File: config.mk
export PLATFORM = ihp-sg13g2
export DESIGN_NAME = qspi_word_packer
export DESIGN_NICKNAME = d
export VERILOG_FILES = /design/src/rtl/qspi_word_packer_pkg.sv /design/src/rtl/qspi_word_packer_fifo.sv /design/src/rtl/qspi_word_packer.sv
export SDC_FILE = /design/constraint.sdc
export NUM_CORES = 1
export LEC_CHECK = 0
export BUFFER_PORTS_ARGS = -buffer_cell sg13g2_buf_2
export CORE_AREA = 35 35 258 261
export DETAILED_ROUTE_END_ITERATION = 10
export DIE_AREA = 0 0 293 296
export GPL_ROUTABILITY_DRIVEN = 0
export SLEW_MARGIN = 20
export SYNTH_ARGS = -nofsm -noshare
export SYNTH_HDL_FRONTEND = slang
export SYNTH_SLANG_ARGS = --single-unit
File: constraint.sdc
create_clock -name ACLK -period 3.24 [get_ports ACLK]
set_clock_uncertainty 0.15 [all_clocks]
set_input_delay 0.162 -clock ACLK [delete_from_list [all_inputs] [get_ports ACLK]]
set_output_delay 0.162 -clock ACLK [all_outputs]
set_load 0.1 [all_outputs]
File: src/rtl/qspi_word_packer_pkg.sv
// Shared types and constants for the quad-SPI word packer.
package qspi_pkg;

  localparam int unsigned NIB_PER_WORD = 8;
  localparam int unsigned WORD_W       = 32;
  localparam int unsigned NIB_W        = 4;
  localparam int unsigned NIB_CNT_W    = 3;
  localparam int unsigned SKIP_CNT_W   = 8;

  typedef enum logic [1:0] {
    IDLE = 2'd0,
    SKIP = 2'd1,
    PACK = 2'd2
  } state_t;

  // Pin bundle carried through the synchronizer, io[3] = IO3
  typedef struct packed {
    logic             cs;
    logic             sclk;
    logic [NIB_W-1:0] io;
  } qspi_pins_t;

  localparam qspi_pins_t PINS_RST = '{cs: 1'b1, sclk: 1'b0, io: '0};

  function automatic logic [WORD_W-1:0] pack_nib(input logic [WORD_W-1:0] word,
                                                 input logic [NIB_W-1:0]  nib);
    return {word[WORD_W-NIB_W-1:0], nib};
  endfunction

endpackage

File: src/rtl/qspi_word_packer_fifo.sv
// Shift-register word FIFO: head entry is always slot 0, so m_data/m_valid come straight from flops.
module qspi_word_fifo #(
  parameter int unsigned DEPTH = 4,
  parameter int unsigned W     = 32
) (
  input  logic         clk,
  input  logic         rst,
  input  logic [W-1:0] s_data,
  input  logic         s_valid,
  output logic         s_ready_c,
  output logic         full,
  output logic [W-1:0] m_data,
  output logic         m_valid,
  input  logic         m_ready
);

  logic [W-1:0]     mem_q [DEPTH];
  logic [W-1:0]     mem_d [DEPTH];
  logic [DEPTH-1:0] vld_q;
  logic [DEPTH-1:0] vld_d;
  logic             pop;
  logic             push;
  logic             placed;

  // A pop frees the tail slot in the same cycle, so a full FIFO can still accept
  assign pop       = vld_q[0] & m_ready;
  assign s_ready_c = ~vld_q[DEPTH-1] | pop;
  assign push      = s_valid & s_ready_c;

  always_comb begin
    mem_d  = mem_q;
    vld_d  = vld_q;
    placed = 1'b0;
    if (pop) begin
      for (int unsigned i = 0; i < DEPTH - 1; i++) begin
        mem_d[i] = mem_q[i+1];
        vld_d[i] = vld_q[i+1];
      end
      vld_d[DEPTH-1] = 1'b0;
    end
    if (push) begin
      for (int unsigned i = 0; i < DEPTH; i++) begin
        if (!placed && !vld_d[i]) begin
          mem_d[i] = s_data;
          vld_d[i] = 1'b1;
          placed   = 1'b1;
        end
      end
    end
  end

  always_ff @(posedge clk) begin
    if (rst) begin
      for (int unsigned i = 0; i < DEPTH; i++) mem_q[i] <= '0;
      vld_q <= '0;
    end else begin
      mem_q <= mem_d;
      vld_q <= vld_d;
    end
  end

  assign m_data  = mem_q[0];
  assign m_valid = vld_q[0];
  assign full    = vld_q[DEPTH-1];

endmodule

File: src/rtl/qspi_word_packer.sv
// Quad-SPI snooper: packs 8 nibbles per 32-bit word into a FIFO after skipping DUMMY_NIB nibbles.
// Optional 8-bit saturating drop counter output when QSPI_PACK_OVF_CNT_EN is defined.
module qspi_word_packer
  import qspi_pkg::*;
#(
  parameter int unsigned DEPTH     = 4,
  parameter int unsigned DUMMY_NIB = 0
) (
  input  logic              ACLK,
  input  logic              ARESET,
  input  logic              CS,
  input  logic              CLOCK,
  input  logic              IO0,
  input  logic              IO1,
  input  logic              IO2,
  input  logic              IO3,
  output logic [WORD_W-1:0] m_data,
  output logic              m_valid,
  input  logic              m_ready,
  output logic              frag,
  output logic              ovf
`ifdef QSPI_PACK_OVF_CNT_EN
  ,
  output logic [7:0]        ovf_cnt
`endif
);

  localparam logic [SKIP_CNT_W-1:0] DUMMY_CNT = SKIP_CNT_W'(DUMMY_NIB);
  localparam logic [NIB_CNT_W-1:0]  LAST_NIB  = NIB_CNT_W'(NIB_PER_WORD - 1);

  qspi_pins_t             pins_raw;
  qspi_pins_t             meta_q;
  qspi_pins_t             sync_q;
  logic                   cs_prev_q;
  logic                   sclk_prev_q;
  logic [1:0]             warm_q;
  logic                   armed_q;
  state_t                 state_q, state_d;
  logic [SKIP_CNT_W-1:0]  skip_q, skip_d;
  logic [NIB_CNT_W-1:0]   nib_q, nib_d;
  logic [WORD_W-1:0]      word_q, word_d;
  logic                   frag_q, frag_d;
  logic                   ovf_q;
  logic                   wr_valid;
  logic [WORD_W-1:0]      wr_data;
  logic                   fifo_ready_c;
  logic                   fifo_full;
  logic                   cs_fall;
  logic                   cs_rise;
  logic                   sample_ev;
  logic                   drop;

  assign pins_raw = {CS, CLOCK, IO3, IO2, IO1, IO0};

  assign cs_fall   = cs_prev_q & ~sync_q.cs;
  assign cs_rise   = ~cs_prev_q & sync_q.cs;
  // A clock rise on the same cycle CS rises still counts: CS was low when it was launched
  assign sample_ev = sync_q.sclk & ~sclk_prev_q & ~(sync_q.cs & cs_prev_q);
  assign wr_data   = pack_nib(word_q, sync_q.io);
  assign drop      = wr_valid & fifo_full & ~fifo_ready_c;

  always_ff @(posedge ACLK) begin
    if (ARESET) begin
      meta_q      <= PINS_RST;
      sync_q      <= PINS_RST;
      cs_prev_q   <= 1'b1;
      sclk_prev_q <= 1'b0;
      warm_q      <= '0;
      armed_q     <= 1'b0;
      state_q     <= IDLE;
      skip_q      <= '0;
      nib_q       <= '0;
      word_q      <= '0;
      frag_q      <= 1'b0;
      ovf_q       <= 1'b0;
    end else begin
      meta_q      <= pins_raw;
      sync_q      <= meta_q;
      cs_prev_q   <= sync_q.cs;
      sclk_prev_q <= sync_q.sclk;
      warm_q      <= {warm_q[0], 1'b1};
      // Only a CS level seen after the synchronizer has flushed may arm the next frame
      armed_q     <= armed_q | (warm_q[1] & sync_q.cs);
      state_q     <= state_d;
      skip_q      <= skip_d;
      nib_q       <= nib_d;
      word_q      <= word_d;
      frag_q      <= frag_d;
      ovf_q       <= ovf_q | drop;
    end
  end

  always_comb begin
    state_d  = state_q;
    skip_d   = skip_q;
    nib_d    = nib_q;
    word_d   = word_q;
    frag_d   = 1'b0;
    wr_valid = 1'b0;
    case (state_q)
      IDLE: begin
        if (cs_fall && armed_q) begin
          skip_d  = '0;
          nib_d   = '0;
          word_d  = '0;
          state_d = (DUMMY_NIB > 0) ? SKIP : PACK;
        end
      end
      SKIP: begin
        if (cs_rise) begin
          state_d = IDLE;
        end else if (sample_ev) begin
          if (skip_q + 8'd1 == DUMMY_CNT) begin
            skip_d  = '0;
            state_d = PACK;
          end else begin
            skip_d = skip_q + 8'd1;
          end
        end
      end
      PACK: begin
        if (sample_ev) begin
          word_d   = wr_data;
          nib_d    = nib_q + 3'd1;
          wr_valid = (nib_q == LAST_NIB);
        end
        if (cs_rise) begin
          state_d = IDLE;
          frag_d  = (nib_d != '0);
        end
      end
      default: state_d = IDLE;
    endcase
  end

  qspi_word_fifo #(
    .DEPTH (DEPTH),
    .W     (WORD_W)
  ) u_fifo (
    .clk       (ACLK),
    .rst       (ARESET),
    .s_data    (wr_data),
    .s_valid   (wr_valid),
    .s_ready_c (fifo_ready_c),
    .full      (fifo_full),
    .m_data    (m_data),
    .m_valid   (m_valid),
    .m_ready   (m_ready)
  );

  assign frag = frag_q;
  assign ovf  = ovf_q;

`ifdef QSPI_PACK_OVF_CNT_EN
  logic [7:0] ovf_cnt_q;

  always_ff @(posedge ACLK) begin
    if (ARESET) begin
      ovf_cnt_q <= '0;
    end else if (drop && ovf_cnt_q != 8'hFF) begin
      ovf_cnt_q <= ovf_cnt_q + 8'd1;
    end
  end

  assign ovf_cnt = ovf_cnt_q;
`endif

endmodule

# [After elaboration in Yosys (flattened, before gate mapping)]
# Cells that the tools add are included.
[op_classes] add_sub_neg=2 eq_ne=10 mux=38 bitwise_logic=21 n_reduce_logical=21
[ops] op="2-to-1 mux 128 bit" n=1
[ops] op="2-to-1 mux 32 bit" n=4
[ops] op="2-to-1 mux 96 bit" n=1
[ops] op="2-to-1 mux 28 bit" n=2
[ops] op="case mux 28 bit (2 select lines)" n=1
[ops] op="2-to-1 mux 8 bit" n=4
[ops] op="case mux 8 bit (2 select lines)" n=1
[ops] op="2-to-1 mux 1 bit" n=12
[ops] op="AND 1 bit" n=10
[ops] op="2-to-1 mux 2 bit" n=5
[ops] op="!= test 2 bit (second input constant)" n=5
[ops] op="2-to-1 mux 3 bit" n=3
[ops] op="adder 8 x 1 -> 8 bit (second input constant)" n=1
[ops] op="zero test 8 bit" n=1
[ops] op="2-to-1 mux 4 bit" n=2
[ops] op="inverter 1 bit" n=8
[ops] op="AND reduction 4 bit" n=2
[ops] op="zero test 1 bit" n=6
[ops] op="!= test 3 bit (second input constant)" n=2
[ops] op="case mux 2 bit (3 select lines)" n=1
[ops] op="case mux 3 bit (2 select lines)" n=1
[ops] op="logical AND 1 bit" n=4
[ops] op="AND reduction 2 bit" n=2
[ops] op="nonzero test 2 bit" n=2
[ops] op="9 further kinds" n=11
[word_totals] reg_bits=192 in_bits=9

# [Logic depth before layout (Yosys ltp)]
# Gate-level depths: netlist (run 1).
[logic_depth] depth_word=19 ltp_mapped=8

# [Cells and area by module]
# Synthesis (run 1) repeated with hierarchy kept, for this count alone.
[hier_totals] hier_cells=950 area_unflattened_um2=16904.7
[modules_own_cells] module="qspi_word_fifo" instances=1 cells_each=748 area_each_um2=13063.6 seq_area_each_um2=6466.5
[modules_own_cells] module="qspi_word_packer" instances=1 cells_each=202 area_each_um2=3841.0 seq_area_each_um2=2498.4

# [Worst setup path before layout (run 1)]
# Ideal clock, no wire load.
[synth_timing] path_type="register to register" start="reg u_fifo.vld_q[0]" end="reg u_fifo.mem_q[64] (netlist bit)" arrival_time_ns=1.284 required_time_ns=2.952 path_slack_ns=1.668 path_stages_with_launch=9 n_path_buf=4 period_less_slack_ns=1.572 cell_sequence="dfrbpq_1 > buf_8 > nand2_1 > buf_4 > a21oi_1 > nand4_1 > buf_4 > buf_8 > a221oi_1"
[synth_via] elab_chain_cells=8 elab_cells_between_ends=12 cone_classes="mux (6); bitwise (3); reduce/logical (3)"
[synth_lines] item="from (decl)" line_no="qspi_word_packer_fifo.sv:19" rtl="logic [DEPTH-1:0] vld_q;"
[synth_lines] item="from (signal assigned)" line_no="qspi_word_packer_fifo.sv:58" rtl="vld_q <= vld_d;"
[synth_lines] item="AND 1 bit" line_no="qspi_word_packer_fifo.sv:26" rtl="assign pop = vld_q[0] & m_ready;"
[synth_lines] item="2-to-1 mux 4 bit" line_no="qspi_word_packer_fifo.sv:34" rtl="if (pop) begin"
[synth_lines] item="2-to-1 mux 1 bit" line_no="qspi_word_packer_fifo.sv:43" rtl="if (!placed && !vld_d[i]) begin"
[synth_lines] item="2-to-1 mux 1 bit" line_no="qspi_word_packer_fifo.sv:41" rtl="if (push) begin"
[synth_lines] item="zero test 1 bit" line_no="qspi_word_packer_fifo.sv:43"
[synth_lines] item="logical AND 1 bit" line_no="qspi_word_packer_fifo.sv:43"
[synth_lines] item="2-to-1 mux 32 bit" line_no="qspi_word_packer_fifo.sv:43"
[synth_lines] item="2-to-1 mux 128 bit (*)" line_no="qspi_word_packer_fifo.sv:41"
[synth_lines] item="to (signal assigned)" line_no="qspi_word_packer_fifo.sv:57" rtl="mem_q <= mem_d;"
[synth_lines] item="to (decl)" line_no="qspi_word_packer_fifo.sv:17" rtl="logic [W-1:0] mem_q [DEPTH];"
# Every way passes the cells marked *; elsewhere a longest branch is shown, timed or not. The select of a mux whose other input is x is not followed.
# A chain may end at the register's enable or synchronous reset.

# [Worst setup path in the final report (run 1)]
[layout_timing] start="reg nib_q[1]" end="reg u_fifo.mem_q[76] (netlist bit)"
[layout_via] elab_chain_cells=5
[layout_lines] item="from (decl)" line_no="qspi_word_packer.sv:40" rtl="logic [NIB_CNT_W-1:0] nib_q, nib_d;"
[layout_lines] item="from (signal assigned)" line_no="qspi_word_packer.sv:86" rtl="nib_q <= nib_d;"
[layout_lines] item="equality test 3 bit" line_no="qspi_word_packer.sv:125" rtl="wr_valid = (nib_q == LAST_NIB);"
[layout_lines] item="2-to-1 mux 1 bit" line_no="qspi_word_packer.sv:122" rtl="if (sample_ev) begin"
[layout_lines] item="2-to-1 mux 1 bit" line_no="qspi_word_packer.sv:100" rtl="case (state_q)"
[layout_lines] item="AND 1 bit" line_no="qspi_word_packer_fifo.sv:28" rtl="assign push = s_valid & s_ready_c;"
[layout_lines] item="2-to-1 mux 128 bit" line_no="qspi_word_packer_fifo.sv:41"
# No other way between the ends.

==> results of run 1 <==
metal layers:
layer / vias up / global-route usage (%) / wire, um
Metal3: 100 / 7.698 / 13470
Metal1: 3802 / - / -
Metal5: - / 0 / 45
Metal2: 3101 / 11.21 / 16350
Metal4: 4 / 0 / 446
final timing paths:
check | end | start
hold reg to reg | sync_q[3]$_SDFF_PP0_ | meta_q[3]$_SDFF_PP0_
hold / removal | u_fifo.mem_q[7]$_SDFFE_PP0P_ | ARESET
setup / recovery | u_fifo.mem_q[76]$_SDFF_PP0_ | nib_q[1]$_SDFFE_PP0P_
setup reg to reg | u_fifo.mem_q[76]$_SDFF_PP0_ | nib_q[1]$_SDFFE_PP0P_
cells in the mapped netlist, types with 2 or more instances:
library cell / number
dfrbpq_1: 183
a21oi_1: 105
nand2_1: 98
mux2_1: 96
nor2b_1: 77
buf_1: 74
nand3_1: 73
o21ai_1: 65
nand2b_1: 35
nor3_1: 35
a221oi_1: 32
buf_8: 31
buf_2: 12
buf_4: 9
inv_1: 5
nor2_1: 4
and3_1: 3
nand2_2: 3
or2_1: 3
xor2_1: 3
and2_1: 2
nand4_1: 2
worst max-delay path: stages (launching register included):
cell and delay (ps):
dfrbpq_1 230, and3_1 140, and4_1 170, buf_1 160
and2_1 210, buf_1 200, buf_1 180, buf_1 200
a221oi_1 120
flip-flops by register name (all words and copies together), names as in the netlist, 2 cells and up:
signal and cells:
meta_q 6, nib_q 3, sync_q 6, u_fifo.m_data 32
u_fifo.mem_q 96, u_fifo.vld_q 4, warm_q 2, word_q 28
power groups by stage:
stage          combinational, mW  clock [mW]  sequential [mW]
3_3_place_gp              0.0786           0             3.09
2_1_floorplan             0.0650           0             3.09
6_report                  0.0880        2.19             3.07
3_5_place_dp              0.0795           0             3.09
4_1_cts                   0.0840        2.22             3.07
5_1_grt                    0.100        2.32             3.07
cell type report:
class	instances	area, um^2
timing repair buffer	169	1359
sequential	183	8965
multi-input combinational	639	6706
fill	3047	29730
clock buffer	49	1504
inverter	5	27.22
tie	183	1328
clock inverter	9	48.99
kinds of logic after synthesis:
group / Yosys count
AOI/OAI and AO/OA: 203
muxes: 96
and+or+nand+nor: 337
DFF: 183
xor gates and xnor gates: 3
other: 1
buffers and inverters: 132
metrics by stage:
step                      instances  hold slack [ps]  cell area [um^2]
after floorplan                1137            96.36             18550
after global placement         1173            99.14             18290
after detailed placement       1173            98.06             18290
after CTS                      1237            14.23             19940
after global routing           1237            25.69             19940
final                          1237            47.31             19940
layout by cell type, fill, tap and decap left out:
cell type / count
nor2b_2: 1
buf_1: 120
nand2_2: 3
o21ai_1: 65
a221oi_1: 32
buf_8: 33
and2_1: 2
nor2b_1: 77
nand2b_1: 35
xor2_1: 3
buf_2: 43
dlygate4sd3_1: 6
tiehi: 183
a21oi_1: 105
or2_1: 3
inv_1: 14
and4_1: 1
nor3_1: 35
nand4_1: 2
nand3_1: 73
dfrbpq_1: 183
and3_1: 3
a21o_1: 1
buf_16: 16
nand2_1: 98
nor2_1: 4
mux2_1: 96
timing repair:
| action | CTS | global route |
|---|---|---|
| hold buffers | 6 | 0 |
| setup buffers | 0 | 0 |
| hold endpoints to repair | 6 | 0 |
==> impl_metrics.ini, run 1 <==
[finish]
area_growth_pct = 15.73
finalNetCount = 1239
final_layout_size_suffix_gt1_share_pct = 7.761
fin_util_pct = 40.14
num_antenna_cells = 0

[routing]
detail_route.first_pass.iterations = 4
drt-vias-per-instance = 5.665
drt-initial-drc-count = 385
postRouteAntennaNets = 0
drt_drc_violations_left = 0
totalWireLength_um = 30300
wl_per_cell_um = 24.50
routed-via-count = 7007

[worst_setup_path]
timing.critical_path.from_type = flip-flop
path_max_fanout = 8
timing.reg2reg.worst_path_depth = 8
arrival_worst_endpoint_ps = 2000
ff2ff_setup_slack_ps = 1320
setup.worst_path.class = flip-flop to flip-flop
crit_required_ps = 3320
worst_setup_path_end_kind = flip-flop

[global_routing]
overflow = 0
pin_count_of_the_biggest_net_entering_global_routing = 17
via_count_of_the_first_global_routing_pass = 7544
global_route.usage.total_pct = 4.650
antenna_found_initial = 0
grt_pass1_wl_um = 48640

[pwr]
internal-power_mw = 4.559
p_leak_nw = 1958
netSwitchingFraction_pct = 14.61
power.share.combinational_pct = 1.6
power.ir.vdd_worst_v = 0.004089
power.switching_mw = 0.7802
power.share.clock_pct = 40.9
powerDensity_nw_per_um2 = 267.9
p_total_mw = 5.341
seqPwrFrac_pct = 57.4

[logic_synthesis]
yosysUniqueCellTypes = 27
synth_area_leaders = dfrbpq_1 52%, mux2_1 10%, a21oi_1 5.5%, buf_8 4.2%, nand2_1 4.1%
synth_area_per_cell_um2 = 18.04
synth-seq-area-share_pct = 52.04
postSynthRegisterBits = 183
synth_compound_gate_area_share_pct = 11.72
yosys_warnings = 1
synthSimpleGateAreaFrac_pct = 16.84
synth-xor-area-share_pct = 0.2528
synth_flop_cell = dfrbpq_1
yosys.area.top_type_share_pct = 52.04
synth_comb_area_leader = simple AND/OR/NAND/NOR gates
post_synth_mux_area_share_pct = 10.11
yosys.area.top_type = dfrbpq_1
post_synth_instance_area_um2 = 17230
synthesis.instances = 955

[outcome]
failed_checks = max-fanout violations
result_of_the_run = finished with violations

[cts]
cts-buffers-inserted = 49
cts-root-buf = buf_8
tritoncts_clock_tree = done
clockBufferDepth = 3
path_clk_slew_ps = 30
cts.sink_count = 183
htree_num_levels = 5
clk_latency_ps = 380
cts-resized-gates = 0

[die]
num_tap_cells = 0
num_io_pins = 44
initial_util_pct = 34.68
dieWidth_um = 293
num_rows = 59
fp.coreArea_um2 = 49670
die-area_um2 = 86730
die_h_um = 296

[timing]
setup_total_negative_slack_ps = 0
drv_fanout = 1
worstMarginPinSlew_ps = 416.5
crit_path_time_final_ps = 1915
timing.final.setup_violations = 0
post-route-period-util_pct = 59.11
slew_headroom_pct = 83.39
report.final.hold_viol_count = 0
timing.fmax_mhz = 522.2
setup_ws_ps = 1325
rsz0062_at_grt = false
final-max-slew-violation-count = 0

[placed_design]
dpl.hpwl_um = 23010
place.port_buffers = 43
dpl_ws_ps = 1260

[hold_path]
holdCritPathClass = input port to flip-flop
holdPathStages = 4

[job]
max_cap_violations = 0
Note: power is estimated with default switching activity, not from simulation.
==> run 2: changes to the inputs <==
- ABC_AREA: not set -> 1
- clock period: 3.24 -> 1.6 ns (I/O delays scaled with it)
==> run 2 against run 1 <==
Effect of this change: the run still ends with max-fanout violations unresolved; sequential share of layout area is 2.9 points lower; total power is 100% higher; critical path type unchanged; first-iteration DRC count is 32% lower; sequential power is 100% higher; synthesized cell count is 5.9% higher; combinational power is 86% higher; hold slack better by 58 ps.
==> impl_metrics.ini, run 2 <==
[finish]
layout.cells.most_common_list = 183 x tiehi, 181 x dfrbpq_1, 106 x buf_1, 94 x nor2_1, 87 x o21ai_1
layout.filler_cells = 2966
largest_reg_flops = 96
fin_util_pct = 42.97
num_antenna_cells = 0
most_common_cell_after_layout_fill_and_taps_aside = tiehi
final-seq-area_um2 = 8969
final_cell_area_um2 = 21340
final_layout_size_suffix_gt1_share_pct = 22.69
area_growth_pct = 24.80
finalNetCount = 1364
largest-register = u_fifo.mem_q
multiInputGateArea_um2 = 6418

[die]
die-area_um2 = 86730
num_io_pins = 44
num_tap_cells = 0
fp.coreArea_um2 = 49670
num_rows = 59
dieWidth_um = 293
die_h_um = 296
initial_util_pct = 34.43

[worst_setup_path]
setup.worst_path.class = flip-flop to flip-flop
regToRegEndpoint = u_fifo.mem_q[89]$_SDFF_PP0_
r2r_start = sync_q[4]$_SDFF_PP0_
timing.reg2reg.worst_path_depth = 13
ff2ff_setup_slack_ps = 30
arrival_worst_endpoint_ps = 1680
path_max_fanout = 8
worst_setup_path_end_kind = flip-flop
crit_required_ps = 1710
timing.critical_path.from_type = flip-flop

[logic_synthesis]
yosysMostFrequentCell = dfrbpq_1
yosys_warnings = 1
synthesis.instances = 1011
yosys.area.top_type_share_pct = 52.42
synth-seq-area-share_pct = 52.42
postSynthRegisterBits = 183
synth_top_cells_by_count = 183 x dfrbpq_1, 121 x nor2_1, 87 x o21ai_1
synth_flop_cell = dfrbpq_1
yosys.area.top_type = dfrbpq_1
yosysUniqueCellTypes = 29
synth_area_leaders = dfrbpq_1 52%, nor2_1 5.1%, o21ai_1 4.6%, a21oi_1 4.2%, nand3_1 3.6%
post_synth_instance_area_um2 = 17100
synth_area_per_cell_um2 = 16.92

[pwr]
p_leak_nw = 1911
power.ir.vdd_worst_v = 0.006572
p_total_mw = 10.81
powerDensity_nw_per_um2 = 506.4

[hold_path]
whs_endpoint = sync_q[1]$_SDFF_PP0_
holdCritPathClass = flip-flop to flip-flop
holdPathStages = 1
origin_of_the_worst_min_delay_path = meta_q[1]$_SDFF_PP0_

[routing]
totalWireLength_um = 29370
drt-vias-per-instance = 5.244
wl_per_cell_um = 21.56
detail_route.first_pass.iterations = 4
routed-via-count = 7142
postRouteAntennaNets = 0
drt_drc_violations_left = 0
drt-initial-drc-count = 260

[global_routing]
via_count_of_the_first_global_routing_pass = 7355
pin_count_of_the_biggest_net_entering_global_routing = 17
global_route.usage.total_pct = 4.394
antenna_found_initial = 0
grt_pass1_wl_um = 46100
overflow = 0

[timing]
report.final.hold_viol_count = 0
timing.fmax_mhz = 637.7
crit_path_time_final_ps = 1568
final-max-slew-violation-count = 0
slew_headroom_pct = 83.11
drv_fanout = 1
worstMarginPinSlew_ps = 423.6
timing.final.setup_violations = 0
rsz0062_at_grt = true
post-route-period-util_pct = 98.00

[placed_design]
dpl.hpwl_um = 22610
dp_area_um2 = 19110
place.port_buffers = 43

[outcome]
failed_checks = max-fanout violations
result_of_the_run = finished with violations

[cts]
path_clk_slew_ps = 30
tritoncts_clock_tree = done
cts.sink_count = 183
cts-buffers-inserted = 49
clockBufferDepth = 3
clk_latency_ps = 370
htree_num_levels = 5
cts-root-buf = buf_8

[job]
max_cap_violations = 0
-- run 2: worst max-delay path by stage --
stage                                     from  cells past startpoint                            end
CTS                 u_fifo.vld_q[0]$_SDFF_PP0_                     10    u_fifo.mem_q[57]$_SDFF_PP0_
floorplan           u_fifo.vld_q[0]$_SDFF_PP0_                     13  u_fifo.mem_q[10]$_SDFFE_PP0P_
detailed placement        sync_q[4]$_SDFF_PP0_                     13   u_fifo.m_data[29]$_SDFF_PP0_
global route              sync_q[4]$_SDFF_PP0_                     12  u_fifo.mem_q[19]$_SDFFE_PP0P_
finish                    sync_q[4]$_SDFF_PP0_                     13    u_fifo.mem_q[89]$_SDFF_PP0_
global placement          sync_q[4]$_SDFF_PP0_                     12    u_fifo.mem_q[37]$_SDFF_PP0_
-- run 2: final cells by class --
type,count,share of cell area (%)
repair buffers,222,12.31
clock buffers,49,7.047
tie cells,183,6.222
inverters,75,2.108
flip-flops and latches,183,42.02
clock inverters,9,0.2295
multi-input cells,641,30.07
-- run 2: stage by stage --
stage,cells,setup WS [ps],hold slack (ps),TNS (ps)
after floorplan,1193,25.46,20.13,0
after global placement,1277,34.02,88.00,0
after detailed placement,1278,-26.54,89.31,-67.39
after CTS,1349,1.625,102.2,0
after global routing,1362,-88.31,112.2,-2998
final,1362,31.96,105.7,0
-- run 2: routing by layer --
metal / wire length (um) / global-route usage, %
Metal2: 16020 / 10.55
Metal3: 13050 / 7.311
Metal4: 298 / 0
Metal5: 0 / 0
-- run 2: cell families (layout without fill, tap and decap cells) --
| family | after synthesis | in the layout | share of synthesized area (%) |
|---|---|---|---|
| other | 1 | 183 | 0.04244 |
| multiplexers | 20 | 20 | 2.122 |
| flip-flops | 183 | 183 | 52.42 |
| AND/OR/NAND/NOR | 372 | 372 | 19.56 |
| XOR/XNOR | 3 | 3 | 0.2546 |
| buffers and inverters | 186 | 355 | 10.87 |
| AO/OA/AOI/OAI | 246 | 246 | 14.72 |
-- run 2: critical path, stage by stage, from the launching register on --
cell and delay [ps]:
dfrbpq_2 190, inv_4 30, nor2_2 50, nand3_1 110, nor3_2 100, nand3_1 100, buf_4 110, nor2_2 70
buf_2 90, nand2_2 70, inv_4 70, buf_1 160, buf_1 110, a21oi_1 60
-- run 2: what timing repair did --
| item | CTS | global route |
|---|---|---|
| hold buffers | 13 | 0 |
| setup endpoints to repair | 6 | 83 |
| cloned | 0 | 0 |
| resized for setup | 1 | 61 |
| endpoints found under the hold margin | 13 | 0 |
| pin swaps | 0 | 15 |
| setup buffers | 0 | 14 |
-- run 2: report_power, final --
part	switching (mW)	total [mW]	internal, mW
Clock	1.45	4.43	2.98
Combinational	0.119	0.164	0.0451
Sequential	0.00590	6.21	6.21
Total	1.57	10.8	9.24
==> run 3: changes to the inputs <==
- PLACE_DENSITY_LB_ADDON: not set -> 0.1
==> run 3 against run 2 <==
Effect of this change: the run ends with max-fanout violations, negative setup slack unresolved; first-iteration DRC count is 3.5% lower; critical path depth is 1 higher; maximum frequency is 5.9% lower; clock power is 1% higher; largest cell class unchanged; highest routed layer unchanged.
==> impl_metrics.ini, run 3 (synthesized netlist as in run 2, its figures left out) <==
[timing]
rsz0062_at_grt = true
slew_headroom_pct = 88.50
timing.fmax_mhz = 599.9
post-route-period-util_pct = 104.2
crit_path_time_final_ps = 1667
report.final.hold_viol_count = 0
worstMarginPinSlew_ps = 288.4
drv_fanout = 1
setup_ws_ps = -66.83
setup_total_negative_slack_ps = -1800
timing.final.setup_violations = 59
final-max-slew-violation-count = 0

[finish]
largest_reg_flops = 96
finalNetCount = 1380
num_antenna_cells = 0
final_layout_size_suffix_gt1_share_pct = 23.73
instances_no_fill = 1378
most_common_cell_after_layout_fill_and_taps_aside = tiehi
layout.cells.most_common_list = 183 x tiehi, 181 x dfrbpq_1, 100 x buf_1, 92 x nor2_1, 87 x o21ai_1
largest-register = u_fifo.mem_q
area_growth_pct = 28.89
final_cell_area_um2 = 22040

[worst_setup_path]
cpLargestDelayFamily = buffers and inverters
library_cell_contributing_the_largest_single_delay_on_the_critical_path = dfrbpq_2
critPathMaxStageDelay_ps = 190
critical_path_buf_inv_count = 7
setup.worst_path.class = flip-flop to flip-flop
crit_required_ps = 1710
path_max_fanout = 8
arrival_worst_endpoint_ps = 1770
crit_path_cell_chain = inv_4 > nor2_2 > nand3_1 > nor3_2 > nand3_1 > buf_4 > buf_1 > buf_8 > nand2b_2 > inv_4 > buf_16 > buf_8 > o21ai_1 > a21oi_1
cp-startpoint = sync_q[4]$_SDFF_PP0_
r2r_start = sync_q[4]$_SDFF_PP0_
timing.critical_path.from_type = flip-flop
worst_setup_path_end_kind = flip-flop

[pwr]
powerDensity_nw_per_um2 = 492.6
power.share.clock_pct = 41.2
internal-power_mw = 9.238
power.switching_mw = 1.620
p_total_mw = 10.86
p_leak_nw = 1872
power.ir.vdd_worst_v = 0.01883
netSwitchingFraction_pct = 14.92
power.share.combinational_pct = 1.6
seqPwrFrac_pct = 57.2

[outcome]
result_of_the_run = finished with violations
failed_checks = max-fanout violations, negative setup slack

[routing]
routed-via-count = 7128
wl_per_cell_um = 22.96
detail_route.first_pass.iterations = 4
totalWireLength_um = 31640
drt-initial-drc-count = 251
postRouteAntennaNets = 0
drt-vias-per-instance = 5.173
drt_drc_violations_left = 0

[die]
num_io_pins = 44
die_h_um = 296
num_tap_cells = 0
dieWidth_um = 293
die-area_um2 = 86730
num_rows = 59
fp.coreArea_um2 = 49670
initial_util_pct = 34.43

[global_routing]
grt_pass1_wl_um = 49700
pin_count_of_the_biggest_net_entering_global_routing = 17
antenna_found_initial = 0
via_count_of_the_first_global_routing_pass = 7780
global_route.usage.total_pct = 4.841
overflow = 0

[cts]
cts-buffers-inserted = 49
htree_num_levels = 5
clockBufferDepth = 3
cts.sink_count = 183
clk_latency_ps = 380
path_clk_slew_ps = 30
cts-root-buf = buf_8
tritoncts_clock_tree = done

[hold_path]
origin_of_the_worst_min_delay_path = CS
holdCritPathClass = input port to flip-flop

[placed_design]
dp_area_um2 = 19010
place.port_buffers = 43
dpl.hpwl_um = 24000
placedCellCount = 1279

[job]
max_cap_violations = 0
==> run 3: path summary, 6_finish.rpt <==
check	to	slack (ps)	cells past startpoint
worst max register to register	u_fifo.m_data[7]$_SDFF_PP0_	-70	14
worst max-delay path	u_fifo.m_data[7]$_SDFF_PP0_	-70	14
worst min register to register	warm_q[1]$_SDFF_PP0_	110	1
worst min-delay path	meta_q[5]$_SDFF_PP1_	90	3
==> run 3: stage by stage <==
stage          hold WS [ps]  util [%]  worst slack (ps)
2_1_floorplan         20.13         -             25.46
3_3_place_gp          85.56     38.23            -60.98
3_5_place_dp          84.97     38.27            -270.9
4_1_cts               59.97     42.97            -77.09
5_1_grt               71.16     44.38            -179.8
6_report              86.33     44.38            -66.83
==> run 3: power by group through the flow <==
| stage | sequential [mW] | combinational (mW) | clock (mW) |
|---|---|---|---|
| floorplan | 6.26 | 0.109 | 0 |
| detailed placement | 6.27 | 0.146 | 0 |
| global route | 6.21 | 0.196 | 4.78 |
| CTS | 6.21 | 0.166 | 4.57 |
| finish | 6.21 | 0.171 | 4.48 |
| global placement | 6.27 | 0.147 | 0 |
==> run 3: per-layer routing <==
layer	wire, um	GRT usage, %
Metal2	14950	9.971
Metal4	118	0.01448
Metal3	16570	9.377
Metal5	0	0
==> run 3: area by class of cell <==
type	count	area (um^2)
flip-flops and latches	183	8969
multi-input cells	641	6403
tie cells	183	1328
fillers	2997	27630
repair buffers	238	3353
inverters	75	437.3
clock inverters	9	48.99
clock buffers	49	1504
==> run 3: timing repair <==
action	4_1_cts	5_1_grt
endpoints found under the hold margin	29	0
endpoints found under the setup margin	95	130
hold buffers	13	0
pin swaps	22	14
resized for setup	66	64
setup buffers	10	20
==> run 3: worst register-to-register path, stage by stage (launching register included) <==
cell and delay (ps):
dfrbpq_2 190, inv_4 30, nor2_2 50, nand3_1 110, nor3_2 100, nand3_1 140
buf_4 130, buf_1 80, buf_8 80, nand2b_2 110, inv_4 80, buf_16 100
buf_8 80, o21ai_1 50, a21oi_1 70
